Note: the PDK is modified. The flow below ran on ASAP7 with modified .lib files, in which the cells' delays, pin capacitances and power were randomly rescaled. The results are therefore not those of the original ASAP7. The other PDK files (.lef, .gds, wire RC) are unchanged.

[src/rtl/multicycle_ctrl_if.sv]
// Control/status bundle between the multicycle controller and its datapath/memories.
// The slave modport is the controller side; the master modport is the datapath side.
interface multicycle_ctrl_if #(
  parameter int CNT_WIDTH = 32
);
  logic [6:0]           opcode;
  logic                 imem_ready;
  logic                 dmem_ready;
  logic                 branch_taken;
  logic                 imem_req;
  logic                 ir_write;
  logic                 pc_write;
  logic [1:0]           pc_src;
  logic                 dmem_read;
  logic                 dmem_write;
  logic                 regwrite;
  logic [1:0]           wb_sel;
  logic [2:0]           state;
  logic                 illegal;
  logic [CNT_WIDTH-1:0] instret;

  modport slave (
    input  opcode, imem_ready, dmem_ready, branch_taken,
    output imem_req, ir_write, pc_write, pc_src, dmem_read, dmem_write,
           regwrite, wb_sel, state, illegal, instret
  );

  modport master (
    output opcode, imem_ready, dmem_ready, branch_taken,
    input  imem_req, ir_write, pc_write, pc_src, dmem_read, dmem_write,
           regwrite, wb_sel, state, illegal, instret
  );
endinterface

[src/rtl/multicycle_ctrl.sv]
// Multicycle RV32I-style control FSM: FETCH/DECODE/EXEC/MEM/WB with an illegal-opcode
// trap and a retired-instruction counter.
module multicycle_ctrl #(
  parameter int CNT_WIDTH = 32
) (
  input logic                clk,
  input logic                rst,
  multicycle_ctrl_if.slave   bus
);

  typedef enum logic [2:0] {
    FETCH  = 3'd0,
    DECODE = 3'd1,
    EXEC   = 3'd2,
    MEM    = 3'd3,
    WB     = 3'd4,
    TRAP   = 3'd7
  } state_t;

  localparam logic [6:0] OP_LOAD   = 7'b0000011;
  localparam logic [6:0] OP_STORE  = 7'b0100011;
  localparam logic [6:0] OP_OP     = 7'b0110011;
  localparam logic [6:0] OP_IMM    = 7'b0010011;
  localparam logic [6:0] OP_BRANCH = 7'b1100011;
  localparam logic [6:0] OP_JAL    = 7'b1101111;
  localparam logic [6:0] OP_JALR   = 7'b1100111;
  localparam logic [6:0] OP_LUI    = 7'b0110111;
  localparam logic [6:0] OP_AUIPC  = 7'b0010111;

  localparam logic [1:0] PC_PLUS4  = 2'b00;
  localparam logic [1:0] PC_TARGET = 2'b01;
  localparam logic [1:0] PC_ALU    = 2'b10;

  localparam logic [1:0] WB_ALU    = 2'b00;
  localparam logic [1:0] WB_MEM    = 2'b01;
  localparam logic [1:0] WB_LINK   = 2'b10;

  localparam logic [CNT_WIDTH-1:0] CNT_ONE = {{(CNT_WIDTH-1){1'b0}}, 1'b1};

  state_t               state_q, state_d;
  logic [6:0]           op_q;
  logic [CNT_WIDTH-1:0] instret_q;
  logic                 retire;

  function automatic logic is_legal(input logic [6:0] op);
    case (op)
      OP_LOAD, OP_STORE, OP_OP, OP_IMM, OP_BRANCH,
      OP_JAL, OP_JALR, OP_LUI, OP_AUIPC: is_legal = 1'b1;
      default:                           is_legal = 1'b0;
    endcase
  endfunction

  // NOTE: sequential state uses non-blocking assignments so every register samples
  // pre-edge values; blocking here would create order-dependent simulation races.
  always_ff @(posedge clk or negedge rst) begin
    if (!rst) begin
      state_q   <= FETCH;
      op_q      <= 7'b0000000;
      instret_q <= '0;
    end else begin
      state_q <= state_d;
      if (state_q == DECODE) op_q <= bus.opcode;
      if (retire) instret_q <= instret_q + CNT_ONE;
    end
  end

  // NOTE: every output and next-state value gets a default before the case so that
  // no path leaves a signal unassigned, which would infer a latch.
  always_comb begin
    state_d        = state_q;
    retire         = 1'b0;
    bus.imem_req   = 1'b0;
    bus.ir_write   = 1'b0;
    bus.pc_write   = 1'b0;
    bus.pc_src     = PC_PLUS4;
    bus.dmem_read  = 1'b0;
    bus.dmem_write = 1'b0;
    bus.regwrite   = 1'b0;
    bus.wb_sel     = WB_ALU;
    bus.illegal    = 1'b0;

    case (state_q)
      FETCH: begin
        // Fetch is held off while reset is asserted; it comes up as soon as rst releases.
        bus.imem_req = rst;
        bus.ir_write = rst & bus.imem_ready;
        if (bus.imem_ready) state_d = DECODE;
      end
      DECODE: begin
        state_d = is_legal(bus.opcode) ? EXEC : TRAP;
      end
      EXEC: begin
        case (op_q)
          OP_BRANCH: begin
            bus.pc_write = 1'b1;
            bus.pc_src   = bus.branch_taken ? PC_TARGET : PC_PLUS4;
            retire       = 1'b1;
            state_d      = FETCH;
          end
          OP_LOAD, OP_STORE: state_d = MEM;
          default:           state_d = WB;
        endcase
      end
      MEM: begin
        bus.dmem_read  = (op_q == OP_LOAD);
        bus.dmem_write = (op_q != OP_LOAD);
        if (bus.dmem_ready) begin
          if (op_q == OP_LOAD) begin
            state_d = WB;
          end else begin
            bus.pc_write = 1'b1;
            retire       = 1'b1;
            state_d      = FETCH;
          end
        end
      end
      WB: begin
        bus.regwrite = 1'b1;
        bus.pc_write = 1'b1;
        retire       = 1'b1;
        state_d      = FETCH;
        if (op_q == OP_LOAD) bus.wb_sel = WB_MEM;
        else if (op_q == OP_JAL || op_q == OP_JALR) bus.wb_sel = WB_LINK;
        if (op_q == OP_JAL) bus.pc_src = PC_TARGET;
        else if (op_q == OP_JALR) bus.pc_src = PC_ALU;
      end
      TRAP: begin
        bus.illegal = 1'b1;
      end
      default: state_d = FETCH;
    endcase
  end

  assign bus.state   = state_q;
  assign bus.instret = instret_q;

endmodule

[src/flat_wrapper.sv]
// flat-port wrapper written by rule: the top's interface ports become plain ports
module multicycle_ctrl_flat 
#(
  parameter int CNT_WIDTH = 32
)
  (clk, rst, bus_opcode, bus_imem_ready, bus_dmem_ready, bus_branch_taken, bus_imem_req, bus_ir_write, bus_pc_write, bus_pc_src, bus_dmem_read, bus_dmem_write, bus_regwrite, bus_wb_sel, bus_state, bus_illegal, bus_instret);
  multicycle_ctrl_if #(.CNT_WIDTH(CNT_WIDTH)) bus_i ();
  input logic clk;
  input logic rst;
  input wire logic [$bits(bus_i.opcode)-1:0] bus_opcode;
  input wire logic [$bits(bus_i.imem_ready)-1:0] bus_imem_ready;
  input wire logic [$bits(bus_i.dmem_ready)-1:0] bus_dmem_ready;
  input wire logic [$bits(bus_i.branch_taken)-1:0] bus_branch_taken;
  output wire logic [$bits(bus_i.imem_req)-1:0] bus_imem_req;
  output wire logic [$bits(bus_i.ir_write)-1:0] bus_ir_write;
  output wire logic [$bits(bus_i.pc_write)-1:0] bus_pc_write;
  output wire logic [$bits(bus_i.pc_src)-1:0] bus_pc_src;
  output wire logic [$bits(bus_i.dmem_read)-1:0] bus_dmem_read;
  output wire logic [$bits(bus_i.dmem_write)-1:0] bus_dmem_write;
  output wire logic [$bits(bus_i.regwrite)-1:0] bus_regwrite;
  output wire logic [$bits(bus_i.wb_sel)-1:0] bus_wb_sel;
  output wire logic [$bits(bus_i.state)-1:0] bus_state;
  output wire logic [$bits(bus_i.illegal)-1:0] bus_illegal;
  output wire logic [$bits(bus_i.instret)-1:0] bus_instret;
  assign bus_i.opcode = bus_opcode;
  assign bus_i.imem_ready = bus_imem_ready;
  assign bus_i.dmem_ready = bus_dmem_ready;
  assign bus_i.branch_taken = bus_branch_taken;
  assign bus_imem_req = bus_i.imem_req;
  assign bus_ir_write = bus_i.ir_write;
  assign bus_pc_write = bus_i.pc_write;
  assign bus_pc_src = bus_i.pc_src;
  assign bus_dmem_read = bus_i.dmem_read;
  assign bus_dmem_write = bus_i.dmem_write;
  assign bus_regwrite = bus_i.regwrite;
  assign bus_wb_sel = bus_i.wb_sel;
  assign bus_state = bus_i.state;
  assign bus_illegal = bus_i.illegal;
  assign bus_instret = bus_i.instret;
  multicycle_ctrl #(.CNT_WIDTH(CNT_WIDTH)) u_core (.clk(clk), .rst(rst), .bus(bus_i));
endmodule
[config.mk]
export PLATFORM = asap7
export DESIGN_NAME = multicycle_ctrl_flat
export DESIGN_NICKNAME = d
export VERILOG_FILES = /design/src/rtl/multicycle_ctrl_if.sv /design/src/rtl/multicycle_ctrl.sv /design/src/flat_wrapper.sv
export SDC_FILE = /design/constraint.sdc
export NUM_CORES = 1
export LEC_CHECK = 0
export BUFFER_PORTS_ARGS = -buffer_cell BUFx3_ASAP7_75t_R
export CAP_MARGIN = 20
export CORE_AREA = 1 1 8.8 9
export CORNER = WC
export CTS_CLUSTER_DIAMETER = 25
export DETAILED_ROUTE_END_ITERATION = 10
export DIE_AREA = 0 0 9.8 10
export PLACE_DENSITY = 0.91
export SYNTH_ARGS = -nofsm -noshare
export SYNTH_HDL_FRONTEND = slang
export SYNTH_SLANG_ARGS = --single-unit
export WC_NLDM_LIB_FILES = /design/modified/asap7sc7p5t_AO_RVT_SS_nldm_211120.lib /design/modified/asap7sc7p5t_INVBUF_RVT_SS_nldm_220122.lib /design/modified/asap7sc7p5t_OA_RVT_SS_nldm_211120.lib /design/modified/asap7sc7p5t_SIMPLE_RVT_SS_nldm_211120.lib /design/modified/asap7sc7p5t_SEQ_RVT_SS_nldm_220123.lib
[constraint.sdc]
# times in ps, capacitances in fF
create_clock -name clk -period 990 [get_ports clk]
set_clock_uncertainty 5 [all_clocks]
set_input_delay 99 -clock clk [delete_from_list [all_inputs] [get_ports clk]]
set_output_delay 99 -clock clk [all_outputs]
set_load 0.5 [all_outputs]
[asap7_excerpts/config.mk]
# From asap7/config.mk (excerpt)
# A value set with ?= is a default, which the design's own settings replace.
export DONT_USE_CELLS          = *x1p*_ASAP7* *xp*_ASAP7*
export DONT_USE_CELLS          += SDF* ICG*
export MIN_ROUTING_LAYER       ?= M2
export MIN_CLK_ROUTING_LAYER   ?= M4
export MAX_ROUTING_LAYER       ?= M7
[asap7_excerpts/tech.lef]
# From asap7/lef/asap7_tech_1x_201209.lef (excerpt)
LAYER M1
  TYPE ROUTING ;
  DIRECTION VERTICAL ;
  PITCH 0.036 ;
  WIDTH 0.018 ;
END M1
LAYER M2
  TYPE ROUTING ;
  DIRECTION HORIZONTAL ;
  WIDTH 0.018 ;
  PITCH 0.045 0.036 ;
END M2
LAYER M3
  TYPE ROUTING ;
  DIRECTION VERTICAL ;
  PITCH 0.036 ;
  WIDTH 0.018 ;
END M3
LAYER M4
  TYPE ROUTING ;
  DIRECTION HORIZONTAL ;
  PITCH 0.048 ;
  WIDTH 0.024 ;
END M4
LAYER M5
  TYPE ROUTING ;
  DIRECTION VERTICAL ;
  PITCH 0.048 ;
  WIDTH 0.024 ;
END M5
LAYER M6
  TYPE ROUTING ;
  DIRECTION HORIZONTAL ;
  PITCH 0.064 ;
  WIDTH 0.032 ;
END M6
LAYER M7
  TYPE ROUTING ;
  DIRECTION VERTICAL ;
  PITCH 0.064 ;
  WIDTH 0.032 ;
  TYPE ROUTING ;
  DIRECTION VERTICAL ;
END M7
# From asap7/lef/asap7sc7p5t_28_R_1x_220121a.lef (excerpt)
SITE asap7sc7p5t
  CLASS CORE ;
  SIZE 0.054 BY 0.270 ;
END asap7sc7p5t
[asap7_excerpts/setRC.tcl]
# From asap7/setRC.tcl (excerpt)
# kohm/um and fF/um, for estimates until the routed wires are extracted.
set_layer_rc -layer M2 -resistance 4.62311E-02 -capacitance 1.84542E-01
set_layer_rc -layer M3 -resistance 3.63251E-02 -capacitance 1.53955E-01
set_layer_rc -layer M4 -resistance 2.03083E-02 -capacitance 1.89434E-01
set_layer_rc -layer M5 -resistance 1.93005E-02 -capacitance 1.71593E-01
set_layer_rc -layer M6 -resistance 1.18619E-02 -capacitance 1.76146E-01
set_layer_rc -layer M7 -resistance 1.25311E-02 -capacitance 1.47030E-01
set_wire_rc -signal -resistance 3.23151E-02 -capacitance 1.73323E-01
set_wire_rc -clock -resistance 5.13971E-02 -capacitance 1.44549E-01
[asap7_excerpts/modified/cells.lib]
/* modified .lib (not the original values) */
/* An excerpt, not the whole library; the values are the modified ones that the flow read. Cells:
   for some kinds of gate, the type with the most instances after synthesis (run 1). Some cells of
   the worst setup path after synthesis (run 1) are included. Some of that path's arcs have their
   delay table, with only the index points near the path's slews and loads. Where several tables fit
   an arc's edges, the slowest sets its delay; tables that set no delay on this path are left out.
   The other tables are samples, cut to their first index points. All files have the units and
   conditions of the first. Everything else is left out. */
/* /design/modified/asap7sc7p5t_AO_RVT_SS_nldm_211120.lib (modified) */
library (asap7sc7p5t_AO_RVT_SS_nldm_211120) {
  delay_model : table_lookup;
  capacitive_load_unit (1,ff);
  leakage_power_unit : "1pW";
  time_unit : "1ps";
  voltage_unit : "1V";
  input_threshold_pct_fall : 50;
  input_threshold_pct_rise : 50;
  nom_voltage : 0.63;
  output_threshold_pct_fall : 50;
  output_threshold_pct_rise : 50;
  slew_lower_threshold_pct_fall : 10;
  slew_lower_threshold_pct_rise : 10;
  slew_upper_threshold_pct_fall : 90;
  slew_upper_threshold_pct_rise : 90;
  lu_table_template (delay_template_7x7_x1) {
    variable_1 : input_net_transition;
    variable_2 : total_output_net_capacitance;
  }
  cell (AO21x1_ASAP7_75t_R) {
    area : 0.08748;
    leakage_power () {
      value : 1292.41;
    }
    pin (Y) {
      direction : output;
      function : "(A1 * A2) + (B)";
      max_capacitance : 46.08;
      timing () {
        related_pin : "A1";
        timing_sense : positive_unate;
        timing_type : combinational;
        cell_rise (delay_template_7x7_x1) {
          index_1 ("5, 10, 20");
          index_2 ("0.72, 1.44");
          values ( \
            "13.4917, 16.3627", \
            "14.1821, 17.0548", \
            "15.5175, 18.3714" \
          );
        }
      }
    }
    pin (A1) {
      direction : input;
      capacitance : 0.499071;
    }
    pin (A2) {
      direction : input;
      capacitance : 0.512404;
    }
    pin (B) {
      direction : input;
      capacitance : 0.513267;
    }
  }
}
/* /design/modified/asap7sc7p5t_INVBUF_RVT_SS_nldm_220122.lib (modified) */
library (asap7sc7p5t_INVBUF_RVT_SS_nldm_211120) {
  lu_table_template (delay_template_7x7_x1) {
    variable_1 : input_net_transition;
    variable_2 : total_output_net_capacitance;
  }
  power_lut_template (power_template_7x7_x1) {
    variable_1 : input_transition_time;
    variable_2 : total_output_net_capacitance;
  }
  cell (BUFx2_ASAP7_75t_R) {
    area : 0.0729;
    leakage_power () {
      value : 1357.85;
    }
    pin (Y) {
      direction : output;
      function : "A";
      max_capacitance : 92.16;
      timing () {
        related_pin : "A";
        timing_sense : positive_unate;
        timing_type : combinational;
        cell_rise (delay_template_7x7_x1) {
          index_1 ("5, 10, 20");
          index_2 ("1.44, 2.88, 5.76");
          values ( \
            "13.1798, 16.0406, 21.2573", \
            "14.2043, 17.0778, 22.2409", \
            "16.1444, 18.992, 24.2135" \
          );
        }
      }
    }
    pin (A) {
      direction : input;
      capacitance : 0.379875;
    }
  }
  cell (INVx1_ASAP7_75t_R) {
    area : 0.04374;
    leakage_power () {
      value : 332.364;
    }
    pin (Y) {
      direction : output;
      function : "!A";
      max_capacitance : 46.08;
      timing () {
        related_pin : "A";
        timing_sense : negative_unate;
        timing_type : combinational;
        cell_rise (delay_template_7x7_x1) {
          index_1 ("5, 10, 20");
          index_2 ("0.72, 1.44");
          values ( \
            "10.1348, 14.9158", \
            "11.9396, 16.7536", \
            "15.5142, 20.4294" \
          );
        }
      }
      internal_power () {
        related_pin : "A";
        rise_power (power_template_7x7_x1) {
          index_1 ("5, 10, 20");
          index_2 ("0.72, 1.44");
          values ( \
            "0.0834142, 0.0847019", \
            "0.0810297, 0.0828652", \
            "0.0782975, 0.0795665" \
          );
        }
      }
    }
    pin (A) {
      direction : input;
      capacitance : 0.480376;
    }
  }
}
/* /design/modified/asap7sc7p5t_OA_RVT_SS_nldm_211120.lib (modified) */
library (asap7sc7p5t_OA_RVT_SS_nldm_211120) {
  lu_table_template (delay_template_7x7_x1) {
    variable_1 : input_net_transition;
    variable_2 : total_output_net_capacitance;
  }
  cell (OA21x2_ASAP7_75t_R) {
    area : 0.10206;
    leakage_power () {
      value : 2146.28;
    }
    pin (Y) {
      direction : output;
      function : "(A1 * B) + (A2 * B)";
      max_capacitance : 92.16;
      timing () {
        related_pin : "A1";
        timing_sense : positive_unate;
        timing_type : combinational;
        cell_rise (delay_template_7x7_x1) {
          index_1 ("5, 10, 20");
          index_2 ("1.44, 2.88");
          values ( \
            "20.8361, 24.8397", \
            "21.8926, 25.9016", \
            "24.2747, 28.2646" \
          );
        }
      }
    }
    pin (A1) {
      direction : input;
      capacitance : 0.405274;
    }
    pin (A2) {
      direction : input;
      capacitance : 0.42891;
    }
    pin (B) {
      direction : input;
      capacitance : 0.41997;
    }
  }
}
/* /design/modified/asap7sc7p5t_SIMPLE_RVT_SS_nldm_211120.lib (modified) */
library (asap7sc7p5t_SIMPLE_RVT_SS_nldm_211120) {
  lu_table_template (delay_template_7x7_x1) {
    variable_1 : input_net_transition;
    variable_2 : total_output_net_capacitance;
  }
  power_lut_template (power_template_7x7_x1) {
    variable_1 : input_transition_time;
    variable_2 : total_output_net_capacitance;
  }
  cell (AND2x2_ASAP7_75t_R) {
    area : 0.08748;
    leakage_power () {
      value : 1603.51;
    }
    pin (Y) {
      direction : output;
      function : "(A * B)";
      max_capacitance : 92.16;
    }
    pin (A) {
      direction : input;
      capacitance : 0.380372;
    }
    pin (B) {
      direction : input;
      capacitance : 0.41683;
    }
  }
  cell (AND5x1_ASAP7_75t_R) {
    area : 0.11664;
    pin (Y) {
      direction : output;
      function : "(A * B * C * D * E)";
      max_capacitance : 368.64;
      timing () {
        related_pin : "E";
        timing_sense : positive_unate;
        timing_type : combinational;
        cell_rise (delay_template_7x7_x1) {
          index_1 ("10, 20");
          index_2 ("5.76, 11.52, 23.04");
          values ( \
            "87.322, 122.822, 192.31", \
            "89.1688, 124.686, 194.172" \
          );
        }
      }
    }
    pin (A) {
      direction : input;
      capacitance : 0.40887;
    }
    pin (B) {
      direction : input;
      capacitance : 0.368123;
    }
    pin (C) {
      direction : input;
      capacitance : 0.366998;
    }
    pin (D) {
      direction : input;
      capacitance : 0.366753;
    }
    pin (E) {
      direction : input;
      capacitance : 0.39907;
    }
  }
  cell (NAND2x1_ASAP7_75t_R) {
    area : 0.08748;
    leakage_power () {
      value : 836.318;
    }
    pin (Y) {
      direction : output;
      function : "(!A) + (!B)";
      max_capacitance : 46.08;
      timing () {
        related_pin : "A";
        timing_sense : negative_unate;
        timing_type : combinational;
        cell_rise (delay_template_7x7_x1) {
          index_1 ("5, 10, 20");
          index_2 ("0.72, 1.44, 2.88");
          values ( \
            "13.1337, 17.2982, 25.4518", \
            "14.5763, 18.7766, 26.964", \
            "17.6803, 21.8551, 30.0428" \
          );
        }
      }
    }
    pin (A) {
      direction : input;
      capacitance : 0.841658;
    }
    pin (B) {
      direction : input;
      capacitance : 0.841244;
    }
  }
  cell (NOR2x1_ASAP7_75t_R) {
    area : 0.08748;
    leakage_power () {
      value : 1082.02;
    }
    pin (Y) {
      direction : output;
      function : "(!A * !B)";
      max_capacitance : 46.08;
      timing () {
        related_pin : "B";
        timing_sense : negative_unate;
        timing_type : combinational;
        cell_rise (delay_template_7x7_x1) {
          index_1 ("20, 40, 80");
          index_2 ("0.72, 1.44");
          values ( \
            "11.7248, 15.0854", \
            "14.5502, 19.0719", \
            "18.0456, 23.9927" \
          );
        }
      }
    }
    pin (A) {
      direction : input;
      capacitance : 0.930803;
    }
    pin (B) {
      direction : input;
      capacitance : 0.946097;
    }
  }
  cell (OR2x2_ASAP7_75t_R) {
    area : 0.08748;
    pin (Y) {
      direction : output;
      function : "(A) + (B)";
      max_capacitance : 92.16;
      timing () {
        related_pin : "B";
        timing_sense : positive_unate;
        timing_type : combinational;
        cell_fall (delay_template_7x7_x1) {
          index_1 ("20, 40");
          index_2 ("1.44, 2.88");
          values ( \
            "33.7516, 38.3054", \
            "39.1815, 43.6993" \
          );
        }
      }
    }
    pin (A) {
      direction : input;
      capacitance : 0.41627;
    }
    pin (B) {
      direction : input;
      capacitance : 0.428402;
    }
  }
  cell (OR4x1_ASAP7_75t_R) {
    area : 0.10206;
    leakage_power () {
      value : 847.019;
    }
    pin (Y) {
      direction : output;
      function : "(A) + (B) + (C) + (D)";
      max_capacitance : 46.08;
    }
    pin (A) {
      direction : input;
      capacitance : 0.487509;
    }
    pin (B) {
      direction : input;
      capacitance : 0.448694;
    }
    pin (C) {
      direction : input;
      capacitance : 0.445151;
    }
    pin (D) {
      direction : input;
      capacitance : 0.461952;
    }
  }
  cell (TIEHIx1_ASAP7_75t_R) {
    area : 0.04374;
    leakage_power () {
      value : 0.688397;
    }
    pin (H) {
      direction : output;
      function : "1";
    }
  }
  cell (XNOR2x1_ASAP7_75t_R) {
    area : 0.17496;
    pin (Y) {
      direction : output;
      function : "(A * B) + (!A * !B)";
      max_capacitance : 46.08;
      timing () {
        related_pin : "B";
        timing_sense : positive_unate;
        timing_type : combinational;
        when : "A";
        cell_rise (delay_template_7x7_x1) {
          index_1 ("20, 40");
          index_2 ("0.72, 1.44");
          values ( \
            "31.7014, 34.9456", \
            "36.5161, 39.725" \
          );
        }
      }
    }
    pin (A) {
      direction : input;
      capacitance : 1.25379;
    }
    pin (B) {
      direction : input;
      capacitance : 1.26173;
    }
  }
  cell (XNOR2x2_ASAP7_75t_R) {
    area : 0.16038;
    leakage_power () {
      value : 2328.77;
    }
    pin (Y) {
      direction : output;
      function : "(A * B) + (!A * !B)";
      max_capacitance : 92.16;
      internal_power () {
        related_pin : "B";
        when : "!A";
        rise_power (power_template_7x7_x1) {
          index_1 ("5, 10");
          index_2 ("1.44, 2.88, 5.76");
          values ( \
            "0.284656, 0.288718, 0.292649", \
            "0.282052, 0.286027, 0.289974" \
          );
        }
      }
    }
    pin (A) {
      direction : input;
      capacitance : 0.811972;
    }
    pin (B) {
      direction : input;
      capacitance : 0.772912;
    }
  }
}
/* /design/modified/asap7sc7p5t_SEQ_RVT_SS_nldm_220123.lib (modified) */
library (asap7sc7p5t_SEQ_RVT_SS_nldm_220123) {
  lu_table_template (delay_template_7x7) {
    variable_1 : input_net_transition;
    variable_2 : total_output_net_capacitance;
  }
  power_lut_template (passive_power_template_7x1) {
    variable_1 : input_transition_time;
  }
  cell (DFFASRHQNx1_ASAP7_75t_R) {
    area : 0.37908;
    leakage_power () {
      value : 2202.41;
    }
    pin (QN) {
      direction : output;
      function : "IQN";
      max_capacitance : 46.08;
      timing () {
        related_pin : "CLK";
        timing_sense : non_unate;
        timing_type : rising_edge;
        cell_fall (delay_template_7x7) {
          index_1 ("5, 10");
          index_2 ("1.44, 2.88, 5.76, 11.52");
          values ( \
            "84.3165, 97.6604, 116.977, 147.683", \
            "86.0585, 99.405, 118.709, 149.449" \
          );
        }
      }
    }
    pin (CLK) {
      direction : input;
      capacitance : 0.377564;
      internal_power () {
        when : "(!D * !RESETN * !SETN * !QN)";
        rise_power (passive_power_template_7x1) {
          index_1 ("5, 10");
          values ( \
            "0.195287, 0.19384" \
          );
        }
      }
    }
    pin (D) {
      direction : input;
      capacitance : 0.459196;
    }
    pin (RESETN) {
      direction : input;
      capacitance : 0.612502;
    }
    pin (SETN) {
      direction : input;
      capacitance : 0.892977;
    }
    ff (IQN,IQNN) {
      clear : "!SETN";
      clocked_on : "CLK";
      next_state : "!D";
      preset : "!RESETN";
    }
  }
}
(results with the modified .lib)
# Use of the excerpt's cells after synthesis (run 1)

Instances and area:

| cell type                     | number | area (um^2) |
|---|---|---|
| INVx1                         | 44     | 1.925 |
| DFFASRHQNx1                   | 42     | 15.921 |
| XNOR2x2                       | 21     | 3.368 |
| OR4x1                         | 17     | 1.735 |
| AO21x1                        | 14     | 1.225 |
| AND2x2                        | 12     | 1.050 |
| BUFx2                         | 11     | 0.802 |
| NOR2x1                        | 9      | 0.787 |
| XNOR2x1                       | 8      | 1.400 |
| OR2x2                         | 4      | 0.350 |
| OA21x2                        | 3      | 0.306 |
| AND5x1                        | 2      | 0.233 |
| NAND2x1                       | 2      | 0.175 |
| TIEHIx1                       | 1      | 0.044 |
| types not in the excerpt (12) | 55     | 5.555 |
| all cells                     | 245    | 34.875 |

# Worst setup path after synthesis (run 1), arc by arc

No wires, ideal clock.

Path kind: reg-to-reg
Clock arrival at the launching flip-flop: 0.0 ps

Arc by arc:

| cell type   | arc       | edges        | slew at the input (ps) | fanout | load (fF) | arc delay (ps) | arrival at the output (ps) |
|---|---|---|---|---|---|---|---|
| DFFASRHQNx1 | CLK to QN | rise to fall | 0.0                    | 6      | 3.13      | 97.6           | 97.6 |
| OR4x1       | A to Y    | fall to fall | 58.7                   | 5      | 2.16      | 63.8           | 161.4 |
| OR2x2       | B to Y    | fall to fall | 32.8                   | 3      | 1.26      | 36.6           | 198.0 |
| OR4x1       | D to Y    | fall to fall | 14.9                   | 1      | 0.94      | 52.9           | 250.9 |
| NOR2x1      | B to Y    | fall to rise | 21.6                   | 3      | 1.25      | 14.5           | 265.4 |
| AND5x1      | E to Y    | rise to rise | 19.1                   | 1      | 1.26      | 61.2           | 326.6 |
| XNOR2x1     | B to Y    | rise to rise | 30.8                   | 1      | 0.46      | 33.1           | 359.8 |

Data arrival time: 359.8 ps
Data required time: 948.8 ps
Setup slack: 589.1 ps

(results with the modified .lib)
==> results.py, run 1 <==
metrics = {
    "routing": {
        "routed-wl-m3_um": 319,
        "ant_nets": 0,
        "vias": 2384,
        "wl_m2_um": 216,
        "viasPerCell": 6.04,
        "dr.pass1.iters": 3,
        "drc": 0,
        "route.m4.wl_um": 53,
        "routed_wl_um": 618,
        "wl_per_cell_um": 1.56,
        "drt_iter0_drc": 48,
    },
    "worst_setup_path": {
        "cp.required_ps": 886,
        "path_max_fanout": 17,
        "cp_slowest_cell": "DFFASRHQNx1",
        "path_cells": "INVx4 -> AND3x1 -> AO31x2 -> AOI21x1 -> BUFx6f -> INVx2 -> BUFx3",
        "start_kind": "flip-flop",
        "worstPathArrival_ps": 360,
        "slowest_delay_ps": 135,
        "reg2reg_from": "u_core.bus.instret[3]$_DFFE_PN0P_",
        "startpoint": "u_core.bus.state[2]$_DFFE_PN0P_",
        "cp-end-kind": "output port",
        "worstSetupPathType": "reg -> out",
    },
    "pwr": {
        "power_uw": 110,
        "peakVddDrop_mv": 0.812,
        "leakage_nw": 342,
        "powerDensity_mw_per_mm2": 2570,
    },
    "outcome": {
        "status": "finished, final reports clean",
    },
    "yosys": {
        "synth_xor_area_share_pct": 13.7,
        "synthAdderAreaFrac_pct": 0,
        "ys_seq_area_share_pct": 45.7,
        "synth_top_area_cell": "DFFASRHQNx1",
        "ys_warn_count": 1,
        "synth_cells": 245,
        "synth_comb_area_leader": "simple AND/OR/NAND/NOR gates",
        "synth_top_area_share_pct": 45.7,
        "avgSynthCellArea_um2": 0.142,
        "synth.ff_latch_count": 42,
        "syn-cell-area_um2": 34.9,
        "synth-simple-area-share_pct": 23.1,
        "ys_types": 26,
        "synth_compound_area_share_pct": 7.73,
        "ys_top_cells_by_area": "DFFASRHQNx1 46%, XNOR2x2 9.7%, INVx1 5.5%, OR4x1 5.0%, OR3x1 4.0%",
    },
    "cts": {
        "postCtsSetupBuffers": 0,
        "cts.clk_slew.worst_paths_ps": 27,
        "hold_buffers": 0,
        "cts.sink_count": 42,
        "root_buffer": "BUFx2",
        "clock_path_buffers": 2,
        "ctsResizeCount": 0,
        "h-tree-depth": 2,
        "cts_tree": "done",
        "insertion_delay_ps": 40,
        "numCtsBuffers": 5,
    },
    "timing": {
        "finalHoldViolCount": 0,
        "post-route-period-util_pct": 46.9,
        "setup_viol": 0,
        "maxSlewViolCount": 0,
        "worstMarginPinSlew_ps": 127,
        "min_period_ps": 464,
        "rsz0062_at_grt": "false",
        "maxSlewHeadroom_pct": 60.4,
        "max_freq_mhz": 2150,
        "fin_tns_setup_ps": 0,
        "worst_slack_ps": 526,
    },
    "final_layout": {
        "seqCellArea_um2": 15.9,
        "final_common_cell": "BUFx3",
        "syn_to_final_growth_pct": 23.3,
        "drive_gt1_share_pct": 32.9,
        "fin_nets": 348,
        "multi_input_area_um2": 15.5,
        "diodes": 0,
        "fill_cells": 305,
        "layout_common_cells": "57 x BUFx3, 44 x INVx1, 42 x DFFASRHQNx1, 42 x TIEHIx1, 21 x XNOR2x2",
    },
    "placed_design": {
        "port_buffers": 57,
        "place_congestion": 0.549,
        "place_ws_ps": 552,
        "dpl.hpwl_um": 496,
    },
    "global_routing": {
        "grtUsageTotal_pct": 8.02,
        "grt_pass1_wl_um": 1030,
        "grt_pass1_vias": 2276,
        "grt_max_degree": 45,
        "grt_overflow": 0,
    },
    "floorplanning": {
        "chipWidth_um": 9.80,
        "row_count": 29,
        "die-area_um2": 98.0,
        "core_um2": 60.5,
        "start_util_pct": 57.7,
        "pin_count": 58,
        "die_y_um": 10,
    },
    "hold_path": {
        "hold_path.class": "in -> async",
    },
    "flow_run": {
        "maxCapViolCount": 0,
    },
}
critical path, delay by kind of cell, from the launching register on:
family,cells,cell delay [ps]
AO/OA/AOI/OAI,2,48
buffers and inverters,4,85
flip-flops,1,135
AND/OR/NAND/NOR,1,51
sequential cells by signal, indices dropped and copies added, names as in the netlist:
register            count
u_core.bus.instret     32
u_core.bus.state        3
u_core.op_q             7
power by group:
group | total, mW | leakage (nW) | switching, mW | internal (mW)
clock | 0.0177 | 8.81 | 0.0113 | 0.00638
sequential | 0.0460 | 50.5 | 0.00824 | 0.0377
combinational | 0.0467 | 283 | 0.0234 | 0.0230
total | 0.110 | 342 | 0.0430 | 0.0670
routing by layer:
metal | part of all wire, % | vias to the layer above | track usage, %
M3 | 52 | 159 | 17.0
M5 | 4.5 | 0 | 2.41
M7 | 0 | - | 0
M2 | 35 | 1258 | 16.8
M6 | 0 | 0 | 0
M4 | 8.6 | 40 | 2.71
M1 | - | 927 | -
stage by stage:
stage | utilization (%) | instances | cell area, um2 | hold slack (ps)
4_1_cts | 71.1 | 395 | 43.0 | 51.3
3_3_place_gp | 69.6 | 386 | 42.1 | 79.5
2_1_floorplan | - | 286 | 36.7 | 67.4
5_1_grt | 71.1 | 395 | 43.0 | 48.3
6_report | 71.1 | 395 | 43.0 | 48.0
3_5_place_dp | 69.8 | 387 | 42.2 | 81.0
cells by family after synthesis:
group	after synthesis
other cells	1
flops	42
compound gates	26
buf+inv	62
simple gates	85
xor+xnor	29
Yosys cell counts:
cell	number
BUFx6f	2
AOI21x1	5
XNOR2x1	8
OA21x2	3
OAI21x1	2
INVx2	2
XNOR2x2	21
OR3x1	16
NAND2x1	2
INVx4	1
AO31x2	1
INVx1	44
OR2x2	4
DFFASRHQNx1	42
OA211x2	1
BUFx2	11
TIEHIx1	1
BUFx3	2
NOR2x1	9
OR5x1	9
AO21x1	14
AND3x1	11
AND5x1	2
AND4x1	3
OR4x1	17
AND2x2	12
path summary, 6_finish.rpt:
check	to	slack (ps)	cells past startpoint
hold / removal	u_core.bus.state[1]$_DFFE_PN0P_	48	1
hold reg to reg	u_core.bus.instret[30]$_DFFE_PN0P_	80	1
max in group asynchronous	u_core.op_q[6]$_DFFE_PN0P_	895	1
setup / recovery	bus_pc_write	526	7
min in group clk	u_core.op_q[4]$_DFFE_PN0P_	58	2
setup reg to reg	u_core.bus.instret[29]$_DFFE_PN0P_	551	5
layout make-up:
cell class	instances	share of cell area, %
Tie cell	42	4.27
Sequential cell	42	37.0
Clock buffer	7	1.63
Clock inverter	1	0.203
Timing Repair Buffer	58	11.9
Multi-Input combinational cell	140	36.1
Tap cell	58	3.93
Inverter	47	4.95
Power figures use the tool's default switching activity.
==> run 2, diff against run 1 <==
Settings changed: CORE_AREA 1 1 8.8 9 to 1 1 9.1 9.3, DIE_AREA 0 0 9.8 10 to 0 0 10.1 10.3, PLACE_DENSITY 0.91 to 0.86.
Clock period 990 ps to 430 ps, I/O delays scaled along.
(results with the modified .lib)
==> run 2 against run 1 <==
Count of clock-buffer cells in the layout shrank 1. Clock power increased by 100%. Sequential share of layout area shrank 0.67 points. Cell count rose by 3.3%. Register-to-register slack got worse by 520 ps. Combinational power rose by 150%. Highest routed layer unchanged. Utilization down 3.9 points. Final area up 1.8%. Total power rose by 130%. Via count rose by 4.7%. Critical path type is now reg -> reg.
==> results.py, run 2 (synthesized netlist as in run 1, its figures left out) <==
metrics = {
    "final_layout": {
        "drive_gt1_share_pct": 35.1,
        "layout_common_cells": "68 x BUFx3, 44 x INVx1, 42 x DFFASRHQNx1, 42 x TIEHIx1, 21 x XNOR2x2",
        "largest_reg_flops": 32,
        "seqCellArea_um2": 15.9,
        "fill_cells": 346,
        "multi_input_area_um2": 15.5,
        "final_common_cell": "BUFx3",
        "diodes": 0,
        "layout.cells.non_filler": 408,
        "syn_to_final_growth_pct": 25.6,
        "fin_nets": 359,
    },
    "timing": {
        "fin_tns_setup_ps": 0,
        "maxSlewHeadroom_pct": 70.0,
        "min_period_ps": 403,
        "post-route-period-util_pct": 93.7,
        "finalHoldViolCount": 0,
        "setup_viol": 0,
        "rsz0062_at_grt": "false",
        "max_freq_mhz": 2480,
        "worstMarginPinSlew_ps": 96.1,
        "maxSlewViolCount": 0,
    },
    "pwr": {
        "leakage_nw": 355,
        "peakVddDrop_mv": 1.44,
        "powerDensity_mw_per_mm2": 5760,
    },
    "worst_setup_path": {
        "cp.required_ps": 434,
        "cp_common_cell": "OR4x1",
        "slowest_delay_ps": 98,
        "path_max_fanout": 4,
        "cp_slowest_cell": "DFFASRHQNx1",
        "start_kind": "flip-flop",
        "cp-end-kind": "flip-flop",
        "worstSetupPathType": "reg -> reg",
        "worstPathArrival_ps": 407,
        "path_cells": "OR4x1 -> OR3x1 -> OR4x1 -> NOR2x1 -> AND5x1 -> XNOR2x1",
    },
    "placed_design": {
        "dpl.hpwl_um": 500,
        "dp.cells": 399,
        "port_buffers": 57,
        "place_congestion": 0.534,
    },
    "floorplanning": {
        "start_util_pct": 53.5,
        "die_y_um": 10.3,
        "pin_count": 58,
        "core_um2": 65.2,
        "chipWidth_um": 10.1,
        "row_count": 30,
        "die-area_um2": 104,
    },
    "hold_path": {
        "hold_path.class": "in -> reg",
    },
    "routing": {
        "routed-wl-m3_um": 319,
        "vias": 2496,
        "drt_iter0_drc": 28,
        "drc": 0,
        "routed_wl_um": 634,
        "ant_nets": 0,
        "wl_m2_um": 214,
        "dr.pass1.iters": 3,
        "viasPerCell": 6.12,
        "wl_per_cell_um": 1.55,
        "route.m4.wl_um": 64,
    },
    "global_routing": {
        "grtUsageTotal_pct": 7.88,
        "grt_overflow": 0,
        "grt_max_degree": 45,
        "grt_pass1_wl_um": 1080,
        "grt_pass1_vias": 2404,
    },
    "cts": {
        "cts.sink_count": 42,
        "cts_tree": "done",
        "root_buffer": "BUFx2",
        "cts.clk_slew.worst_paths_ps": 32,
        "clock_path_buffers": 2,
        "postCtsSetupBuffers": 0,
        "h-tree-depth": 2,
        "insertion_delay_ps": 40,
        "numCtsBuffers": 5,
    },
    "flow_run": {
        "maxCapViolCount": 0,
    },
    "outcome": {
        "status": "finished, final reports clean",
    },
}
==> run 2: changes by cell type in the layout (fill, tap and decap cells not counted), sizes merged <==
cell	previous run	this run
BUF	65	75
INV	48	49
==> run 2: area by class of cell <==
type | count | share of cell area, %
clock buffers | 6 | 1.10
clock inverters | 2 | 0.333
inverters | 47 | 4.86
multi-input cells | 140 | 35.4
flip-flops and latches | 42 | 36.4
well taps | 60 | 3.99
tie cells | 42 | 4.19
repair buffers | 69 | 13.7
==> run 2: power by group <==
| group | switching [mW] | total [mW] | internal (mW) | leakage (nW) |
|---|---|---|---|---|
| registers | 0.0137 | 0.100 | 0.0868 | 50.5 |
| logic | 0.0599 | 0.116 | 0.0560 | 299 |
| clock network | 0.0258 | 0.0357 | 0.00986 | 5.75 |
| total | 0.0993 | 0.252 | 0.153 | 355 |
==> run 2: path summary, 6_finish.rpt <==
check | from | endpoint | slack [ps] | depth (start not counted)
setup reg to reg | u_core.bus.instret[23]$_DFFE_PN0P_ | u_core.bus.instret[30]$_DFFE_PN0P_ | 27 | 6
max in group asynchronous | rst | u_core.bus.instret[26]$_DFFE_PN0P_ | 383 | 2
hold / removal | bus_opcode[1] | u_core.op_q[1]$_DFFE_PN0P_ | 2 | 2
setup / recovery | u_core.bus.instret[23]$_DFFE_PN0P_ | u_core.bus.instret[30]$_DFFE_PN0P_ | 27 | 6
hold reg to reg | u_core.bus.instret[30]$_DFFE_PN0P_ | u_core.bus.instret[30]$_DFFE_PN0P_ | 78 | 1
min in group asynchronous | rst | u_core.bus.instret[12]$_DFFE_PN0P_ | 5 | 2
==> run 2: routing by layer <==
layer	vias to the layer above	track usage (%)	share of wire, %
M3	163	15.3	50
M1	953	-	-
M7	-	0	0
M4	46	2.51	10
M5	0	3.42	5.7
M6	0	0	0
M2	1334	17.5	34
==> run 2: through the flow <==
stage / hold slack [ps] / total power, mW / utilization, % / worst slack [ps] / area [um2]
floorplan: 11.4 / 0.191 / - / 29.1 / 36.7
global placement: 47.0 / 0.215 / 66.1 / 38.0 / 43.1
detailed placement: 47.1 / 0.217 / 66.1 / 34.2 / 43.1
CTS: 0.864 / 0.253 / 67.2 / 29.3 / 43.8
global route: 0.170 / 0.264 / 67.2 / 19.5 / 43.8
finish: 2.45 / 0.252 / 67.2 / 27.0 / 43.8
==> run 2: timing repair <==
action                    CTS  global route
hold endpoints to repair   42             0
hold buffers                1             0
resized for setup           0             0
==> run 2: worst max-delay path: cells and delay by family (launching register included) <==
family / cells / cell delay (ps)
DFF: 1 / 98
xor gates and xnor gates: 1 / 33
and+or+nand+nor: 5 / 236
